===== src/rtl/spi_frame_rx.sv =====
// SPI display-frame receiver: synchronizes raw SPI pins into clk, assembles MSB-first
// bytes and emits screen-RAM writes. Define SPI_FRAME_CHECKSUM_EN to add frame_err.
module spi_frame_rx #(
  parameter int unsigned             FRAME_BYTES = 7168,
  parameter int unsigned             ADDR_W      = 13,
  parameter logic [ADDR_W-1:0]       BORDER_ADDR = 13'h1B80,
  parameter int unsigned             SYNC_STAGES = 2,
  parameter logic [2:0]              BORDER_RST  = 3'b101
) (
  input  logic              clk,
  input  logic              rst,
  input  logic              spi_clk,
  input  logic              spi_dat,
  input  logic              spi_cs,
  output logic              wr_en,
  output logic [ADDR_W-1:0] wr_addr,
  output logic [7:0]        wr_data,
  output logic [2:0]        border,
  output logic              frame_done,
  output logic              busy
`ifdef SPI_FRAME_CHECKSUM_EN
  ,
  output logic              frame_err
`endif
);

  localparam logic [ADDR_W-1:0] LAST_ADDR = ADDR_W'(FRAME_BYTES - 1);

  typedef enum logic [1:0] {IDLE, SHIFT, COMMIT} state_t;

  state_t                 state, state_nxt;
  logic [SYNC_STAGES-1:0] clk_sync, dat_sync, cs_sync;
  logic                   s_clk, s_dat, s_cs, s_clk_d, s_cs_d;
  logic                   rise, cs_rise;
  logic [3:0]             bit_cnt;
  logic [7:0]             shift;

  // Equal-depth chains keep data aligned with the sampled clock edge.
  always_ff @(posedge clk or posedge rst) begin
    if (rst) begin
      clk_sync <= '0;
      dat_sync <= '0;
      cs_sync  <= '1;
      s_clk_d  <= 1'b0;
      s_cs_d   <= 1'b1;
    end else begin
      clk_sync <= {clk_sync[SYNC_STAGES-2:0], spi_clk};
      dat_sync <= {dat_sync[SYNC_STAGES-2:0], spi_dat};
      cs_sync  <= {cs_sync[SYNC_STAGES-2:0], spi_cs};
      s_clk_d  <= s_clk;
      s_cs_d   <= s_cs;
    end
  end

  assign s_clk   = clk_sync[SYNC_STAGES-1];
  assign s_dat   = dat_sync[SYNC_STAGES-1];
  assign s_cs    = cs_sync[SYNC_STAGES-1];
  assign rise    = s_clk & ~s_clk_d;
  assign cs_rise = s_cs & ~s_cs_d;

  always_ff @(posedge clk or posedge rst) begin
    if (rst) state <= IDLE;
    else     state <= state_nxt;
  end

  // A full byte waits one cycle at bit_cnt==8 before COMMIT, so a coincident cs rise still discards it.
  always_comb begin
    state_nxt = state;
    if (cs_rise) begin
      state_nxt = IDLE;
    end else begin
      case (state)
        IDLE:    if (!s_cs) state_nxt = SHIFT;
        SHIFT:   if (bit_cnt == 4'd8) state_nxt = COMMIT;
        COMMIT:  state_nxt = SHIFT;
        default: state_nxt = IDLE;
      endcase
    end
  end

  always_ff @(posedge clk or posedge rst) begin
    if (rst) begin
      bit_cnt    <= '0;
      shift      <= '0;
      wr_en      <= 1'b0;
      wr_data    <= '0;
      wr_addr    <= '0;
      border     <= BORDER_RST;
      frame_done <= 1'b0;
      busy       <= 1'b0;
    end else begin
      busy       <= ~s_cs;
      wr_en      <= 1'b0;
      frame_done <= 1'b0;
      if (state == COMMIT && !cs_rise) begin
        wr_en   <= 1'b1;
        wr_data <= shift;
      end
      // wr_addr holds the written address during the strobe and advances afterwards.
      if (wr_en) begin
        if (wr_addr == BORDER_ADDR) border <= wr_data[2:0];
        if (wr_addr == LAST_ADDR) begin
          wr_addr    <= '0;
          frame_done <= 1'b1;
        end else begin
          wr_addr <= wr_addr + ADDR_W'(1);
        end
      end
      if (cs_rise) begin
        wr_addr <= '0;
        bit_cnt <= '0;
        shift   <= '0;
      end else begin
        case (state)
          IDLE: begin
            bit_cnt <= '0;
            shift   <= '0;
          end
          SHIFT: begin
            if (rise && bit_cnt != 4'd8) begin
              shift   <= {shift[6:0], s_dat};
              bit_cnt <= bit_cnt + 4'd1;
            end
          end
          COMMIT:  bit_cnt <= '0;
          default: bit_cnt <= '0;
        endcase
      end
    end
  end

`ifdef SPI_FRAME_CHECKSUM_EN
  logic [7:0] xor_acc;

  always_ff @(posedge clk or posedge rst) begin
    if (rst) begin
      xor_acc   <= '0;
      frame_err <= 1'b0;
    end else if (wr_en && wr_addr == LAST_ADDR) begin
      frame_err <= (wr_data != xor_acc);
      xor_acc   <= '0;
    end else if (cs_rise) begin
      xor_acc <= '0;
    end else if (wr_en) begin
      xor_acc <= xor_acc ^ wr_data;
    end
  end
`endif

endmodule


===== config.mk =====
export PLATFORM = ihp-sg13g2
export DESIGN_NAME = spi_frame_rx
export DESIGN_NICKNAME = d
export VERILOG_FILES = /design/src/rtl/spi_frame_rx.sv
export SDC_FILE = /design/constraint.sdc
export NUM_CORES = 1
export LEC_CHECK = 0
export BUFFER_PORTS_ARGS = -buffer_cell sg13g2_buf_2
export CAP_MARGIN = 0
export CORE_ASPECT_RATIO = 0.8
export CORE_MARGIN = 25
export CORE_UTILIZATION = 44
export CTS_CLUSTER_DIAMETER = 50
export DETAILED_ROUTE_END_ITERATION = 12
export GPL_TIMING_DRIVEN = 0
export PLACE_DENSITY = 0.69
export SYNTH_ARGS = -nofsm -noshare
export SYNTH_HDL_FRONTEND = slang
export SYNTH_SLANG_ARGS = --single-unit
export TNS_END_PERCENT = 10

===== constraint.sdc =====
create_clock -name clk -period 1.2 [get_ports clk]
set_input_delay 0.06 -clock clk [delete_from_list [all_inputs] [get_ports clk]]
set_output_delay 0.06 -clock clk [all_outputs]
set_load 0.005 [all_outputs]

==> results of run 1 <==
## cell usage in the layout (no fill, tap or decap), drive strengths merged
master,netlist,final
and4,2,2
nand2b,2,2
nor4,2,2
nor3,6,6
nand2,10,10
mux2,10,10
nor2b,5,5
nand4,4,4
inv,20,27
dfrbpq,49,49
xor2,8,8
dlygate4sd3,0,3
buf,5,57
and2,7,7
a21o,1,1
nand3,15,15
or2,1,1
o21ai,13,13
xnor2,6,6
a21oi,4,4
nor2,13,13
## logic make-up after synthesis
kind of cell | share of synthesized area
simple gates | 0.165
flops | 0.645
buf+inv | 0.0400
compound gates | 0.0463
xor+xnor | 0.0546
mux | 0.0488
## repair_timing
action / 4_1_cts / 5_1_grt
gates resized for setup: 0 / 1
endpoints found under the hold margin: 3 / 0
setup endpoints to repair: 0 / 10
hold buffers: 3 / 0
## worst max path at each step
stage                  end
3_5_place_dp    wr_data[3]
5_1_grt          border[2]
4_1_cts         wr_data[3]
2_1_floorplan   bit_cnt[0]
6_report       wr_addr[11]
3_3_place_gp    wr_data[4]
## metrics by stage
step	power, mW	utilization	worst slack, ps	instances
after detailed placement	2.33	0.504	57.8	226
final	2.94	0.531	89.5	245
after global placement	2.32	0.493	-290	214
after CTS	2.96	0.531	34.8	245
after floorplan	2.30	-	75.4	183
after global routing	3.03	0.531	-24.7	245
## layout make-up
type | count | area, µm²
clock inverters | 7 | 38.1
fillers | 445 | 3800
flip-flops and latches | 49 | 2400
inverters | 20 | 109
repair buffers | 46 | 417
plain buffers | 5 | 39.9
clock buffers | 9 | 131
multi-input cells | 109 | 1180
## worst max-delay path, cell delays in order (launching register included)
cell	delay, ps
dfrbpq_1	260
nand4_1	190
nor4_2	300
a21o_1	180
a21oi_1	50
## state kept, by name, indices dropped and copies added, names as in the netlist
name	cells
border	3
clk_sync	2
bit_cnt	4
wr_addr	13
s_cs_d	1
busy	1
shift	8
s_clk_d	1
wr_en	1
cs_sync	2
frame_done	1
state	2
dat_sync	2
wr_data	8
## routing by layer
metal | GRT usage | vias to the layer above | share of wire
Metal1 | - | 766 | -
Metal2 | 0.0945 | 611 | 0.53
Metal3 | 0.0647 | 6 | 0.47
Metal4 | 0 | 0 | 0.0023
Metal5 | 0 | - | 0
## where the power goes
group / internal [mW] / switching [mW]
Clock: 0.294 / 0.344
Combinational: 0.0298 / 0.0515
Sequential: 2.21 / 0.0105
==> flow_metrics.env, run 1 <==
export IMPL_syn_area_per_cell_um2=20.3
export IMPL_numPortBuffers=31
export IMPL_num_rows=21
export IMPL_wl_metal3_um=2630
export IMPL_start_util=0.458
export IMPL_vdd_drop_max_uv=6620
export IMPL_critPathRequiredTime_ps=1310
export IMPL_core_um2=8120
export IMPL_worstSetupStartpointType="flop"
export IMPL_cts_tree="built"
export IMPL_wl_metal4_um=13
export IMPL_dr_first_iter_drc_count=87
export IMPL_fin_crit_ps=1110
export IMPL_cts_num_sinks=49
export IMPL_clkLatencyLatePin_ps=230
export IMPL_ff2ff_path_depth=4
export IMPL_holdWs_ps=197
export IMPL_die_h_um=132
export IMPL_drt_total_wl_um=5600
export IMPL_powerDensity_nw_per_um2=683
export IMPL_finalSetupViolCount=0
export IMPL_rsz0062_at_grt="true"
export IMPL_fin_skew_ps=3.76
export IMPL_ys_ff_latch=49
export IMPL_cp_arrival_ps=1220
export IMPL_ys_seq_area_frac=0.645
export IMPL_cp_end_kind="flop"
export IMPL_dp_hpwl_um=4280
export IMPL_fin_crit_sh=0.925
export IMPL_postRouteAntennaNets=0
export IMPL_die_area_um2=20200
export IMPL_avgRoutedWirePerCell_um=22.9
export IMPL_post_synth_top_count_cell="dfrbpq_1"
export IMPL_die_w_um=153
export IMPL_yosys_cell_types_count=26
export IMPL_layout_nets=245
export IMPL_yosys_top_cells_count="dfrbpq_1 (49), inv_1 (20), nand3_1 (15)"
export IMPL_via_per_inst=5.64
export IMPL_r2r_end="wr_addr[11]"
export IMPL_antenna_found_initial=0
export IMPL_p_leak_nw=258
export IMPL_path_class="reg -> reg"
export IMPL_drv_fanout=0
export IMPL_n_tap_cell=0
export IMPL_drc=0
export IMPL_cp_max_fo=7
export IMPL_ys_top_cells_by_area="dfrbpq_1 (65%), mux2_1 (4.9%), nand3_1 (3.7%)"
export IMPL_grt_pass1_vias=1414
export IMPL_grtUsageTotal=0.0390
export IMPL_postSynthCellCount=183
export IMPL_synth_top_area_frac=0.645
export IMPL_hold_depth=0
export IMPL_timing_rr_start="wr_addr[4]"
export IMPL_grt_start_max_net_pins=9
export IMPL_grt_first_pass_wirelength_um=8870
export IMPL_place_area_um2=4090
export IMPL_r2r_slack_ps=90
export IMPL_holdPathEnd="dat_sync[1]"
export IMPL_tightest_slew_ps=298
export IMPL_min_path_type="reg -> reg"
export IMPL_cts_setup_buffers=0
export IMPL_tns_ps=0
export IMPL_syn_area_um2=3720
export IMPL_syn_nets=188
export IMPL_slew_limit_headroom=0.881
export IMPL_cts_clk_slew_worst_paths_ps=50
export IMPL_cts_buffer_depth=2
export IMPL_cts_made_buffers=9
export IMPL_cts_root_buf="buf_4"
export IMPL_syn2layout_area_growth_pct=16.0
export IMPL_final_max_slew_violation_count=0
export IMPL_vias=1383
export IMPL_crit_start="wr_addr[4]"
export IMPL_hold_viol=0
export IMPL_drive_gt1_frac=0.196
export IMPL_status="finished clean"
export IMPL_max_freq_mhz=900
export IMPL_antenna_cells=0
export IMPL_io_pins=32
export IMPL_htreeDepth=3
export IMPL_maxCapViolCount=0
export IMPL_firstDrtPassIters=4
export IMPL_routabilityCongestion=0.508
export IMPL_ys_dominant_reg_cell="dfrbpq_1"
export IMPL_yosysWarnings=1
export IMPL_yosysTopAreaCell="dfrbpq_1"
export IMPL_metal2Wirelength_um=2950
export IMPL_holdCritStartpoint="dat_sync[0]"
export IMPL_final_area_um2=4310
export IMPL_grt_overflow=0
Note: power is estimated with default switching activity, not from simulation.
==> inputs of run 2 (changes only) <==
--- a/config.mk
+++ b/config.mk
@@ -8,7 +8,7 @@
 export BUFFER_PORTS_ARGS = -buffer_cell sg13g2_buf_2
 export CAP_MARGIN = 0
 export CORE_ASPECT_RATIO = 0.8
-export CORE_MARGIN = 25
+export CORE_MARGIN = 17
 export CORE_UTILIZATION = 44
 export CTS_CLUSTER_DIAMETER = 50
 export DETAILED_ROUTE_END_ITERATION = 12
==> run 2 against run 1 <==
Compared with the run above: non-clock buffer count up 1; final cell count up 0.41%; maximum frequency up 1.4%; critical path type unchanged; wire length down 3.5%.
==> flow_metrics.env, run 2 (synthesis gave the netlist of run 1 again) <==
export IMPL_status="finished clean"
export IMPL_grt_pass1_vias=1454
export IMPL_max_freq_mhz=913
export IMPL_finalSetupViolCount=0
export IMPL_fin_crit_sh=0.913
export IMPL_rsz0062_at_grt="false"
export IMPL_hold_viol=0
export IMPL_tns_ps=0
export IMPL_metal2Wirelength_um=2820
export IMPL_final_area_um2=4320
export IMPL_reg_top3="wr_addr: 13 flops, shift: 8 flops, wr_data: 8 flops"
export IMPL_avgRoutedWirePerCell_um=22.0
export IMPL_multi_input_area_um2=1180
export IMPL_path_class="reg -> reg"
export IMPL_drc=0
export IMPL_registers_top_by_ff_count="wr_addr"
export IMPL_cts_buffer_depth=2
export IMPL_largest_reg_flops=13
export IMPL_final_core_util=0.533
export IMPL_powerDensity_nw_per_um2=682
export IMPL_routabilityCongestion=0.482
export IMPL_crit_start="wr_addr[3]"
export IMPL_drv_fanout=0
export IMPL_grtUsageTotal=0.0492
export IMPL_maxCapViolCount=0
export IMPL_cts_clk_slew_worst_paths_ps=50
export IMPL_start_util=0.458
export IMPL_via_per_inst=5.64
export IMPL_cts_tree="built"
export IMPL_fin_crit_ps=1100
export IMPL_r2r_slack_ps=100
export IMPL_cts_made_buffers=9
export IMPL_die_area_um2=15900
export IMPL_cp_arrival_ps=1210
export IMPL_postRouteAntennaNets=0
export IMPL_place_ws_ps=62.9
export IMPL_layout_nets=246
export IMPL_final_cell_mix="dfrbpq_1 (49), buf_2 (35), inv_1 (27)"
export IMPL_cts_root_buf="buf_4"
export IMPL_holdWs_ps=192
export IMPL_fill_cells=454
export IMPL_dp_cells=226
export IMPL_dp_hpwl_um=3990
export IMPL_layout_setup_ws_ps=105
export IMPL_fin_cells=246
export IMPL_min_path_type="reg -> reg"
export IMPL_tightest_slew_ps=227
export IMPL_numPortBuffers=31
export IMPL_cp_end_kind="flop"
export IMPL_cts_num_sinks=49
export IMPL_holdCritStartpoint="dat_sync[0]"
export IMPL_die_h_um=116
export IMPL_clkLatencyLatePin_ps=230
export IMPL_grt_first_pass_wirelength_um=8760
export IMPL_syn2layout_area_growth_pct=16.2
export IMPL_drt_total_wl_um=5410
export IMPL_num_rows=21
export IMPL_vias=1388
export IMPL_highest_layer="Metal4"
export IMPL_grt_overflow=0
export IMPL_critPathRequiredTime_ps=1320
export IMPL_p_leak_nw=257
export IMPL_place_area_um2=4090
export IMPL_vdd_drop_max_uv=4300
export IMPL_grt_start_max_net_pins=9
export IMPL_n_tap_cell=0
export IMPL_wl_metal4_um=23
export IMPL_antenna_found_initial=0
export IMPL_cp_max_fo=8
export IMPL_wl_metal3_um=2560
export IMPL_fin_skew_ps=6.10
export IMPL_drive_gt1_frac=0.203
export IMPL_timing_rr_start="wr_addr[3]"
export IMPL_power_mw=2.95
export IMPL_final_common_cell="dfrbpq_1"
export IMPL_core_um2=8120
export IMPL_seq_area_um2=2400
export IMPL_io_pins=32
export IMPL_dr_first_iter_drc_count=78
export IMPL_antenna_cells=0
export IMPL_worstSetupStartpointType="flop"
export IMPL_slew_limit_headroom=0.909
export IMPL_htreeDepth=3
export IMPL_firstDrtPassIters=4
export IMPL_final_max_slew_violation_count=0
export IMPL_die_w_um=137
run 2: cell types whose count changed in the layout (fill, tap and decap cells not counted), sizes merged:
cell	delta
buf	+1
run 2: power by group:
| part | internal, mW | switching (mW) | total [mW] |
|---|---|---|---|
| sequential | 2.21 | 0.0104 | 2.22 |
| combinational | 0.0298 | 0.0512 | 0.0811 |
| clock | 0.294 | 0.347 | 0.641 |
run 2: worst max-delay path: stages, from the launching register on:
cell	delay, ps
dfrbpq_1	270
nand4_1	210
nor4_2	170
buf_2	140
nand2_2	60
mux2_1	140
run 2: final timing paths:
| path | endpoint | cells past startpoint |
|---|---|---|
| worst max-delay path | wr_addr[12] | 5 |
| worst min-delay path | dat_sync[1] | 0 |
| worst max register to register | wr_addr[12] | 5 |
| worst min register to register | dat_sync[1] | 0 |
| max in group asynchronous | border[2] | 5 |
| min in group asynchronous | wr_en | 4 |
run 2: layer usage:
layer	vias up	global-route usage
Metal1	768	-
Metal2	610	0.113
Metal3	10	0.0861
Metal4	0	0
Metal5	-	0
run 2: repair_timing:
item | in CTS | in global routing
resized for setup | 0 | 2
hold buffers | 3 | 0
setup endpoints to repair | 0 | 9
hold endpoints to repair | 3 | 0
setup buffers | 0 | 1
run 2: area by class of cell:
| class | instances | area share |
|---|---|---|
| Sequential cell | 49 | 0.555 |
| Buffer | 5 | 0.00923 |
| Inverter | 20 | 0.0252 |
| Multi-Input combinational cell | 109 | 0.272 |
| Clock inverter | 7 | 0.00881 |
| Clock buffer | 9 | 0.0302 |
| Timing Repair Buffer | 47 | 0.0990 |
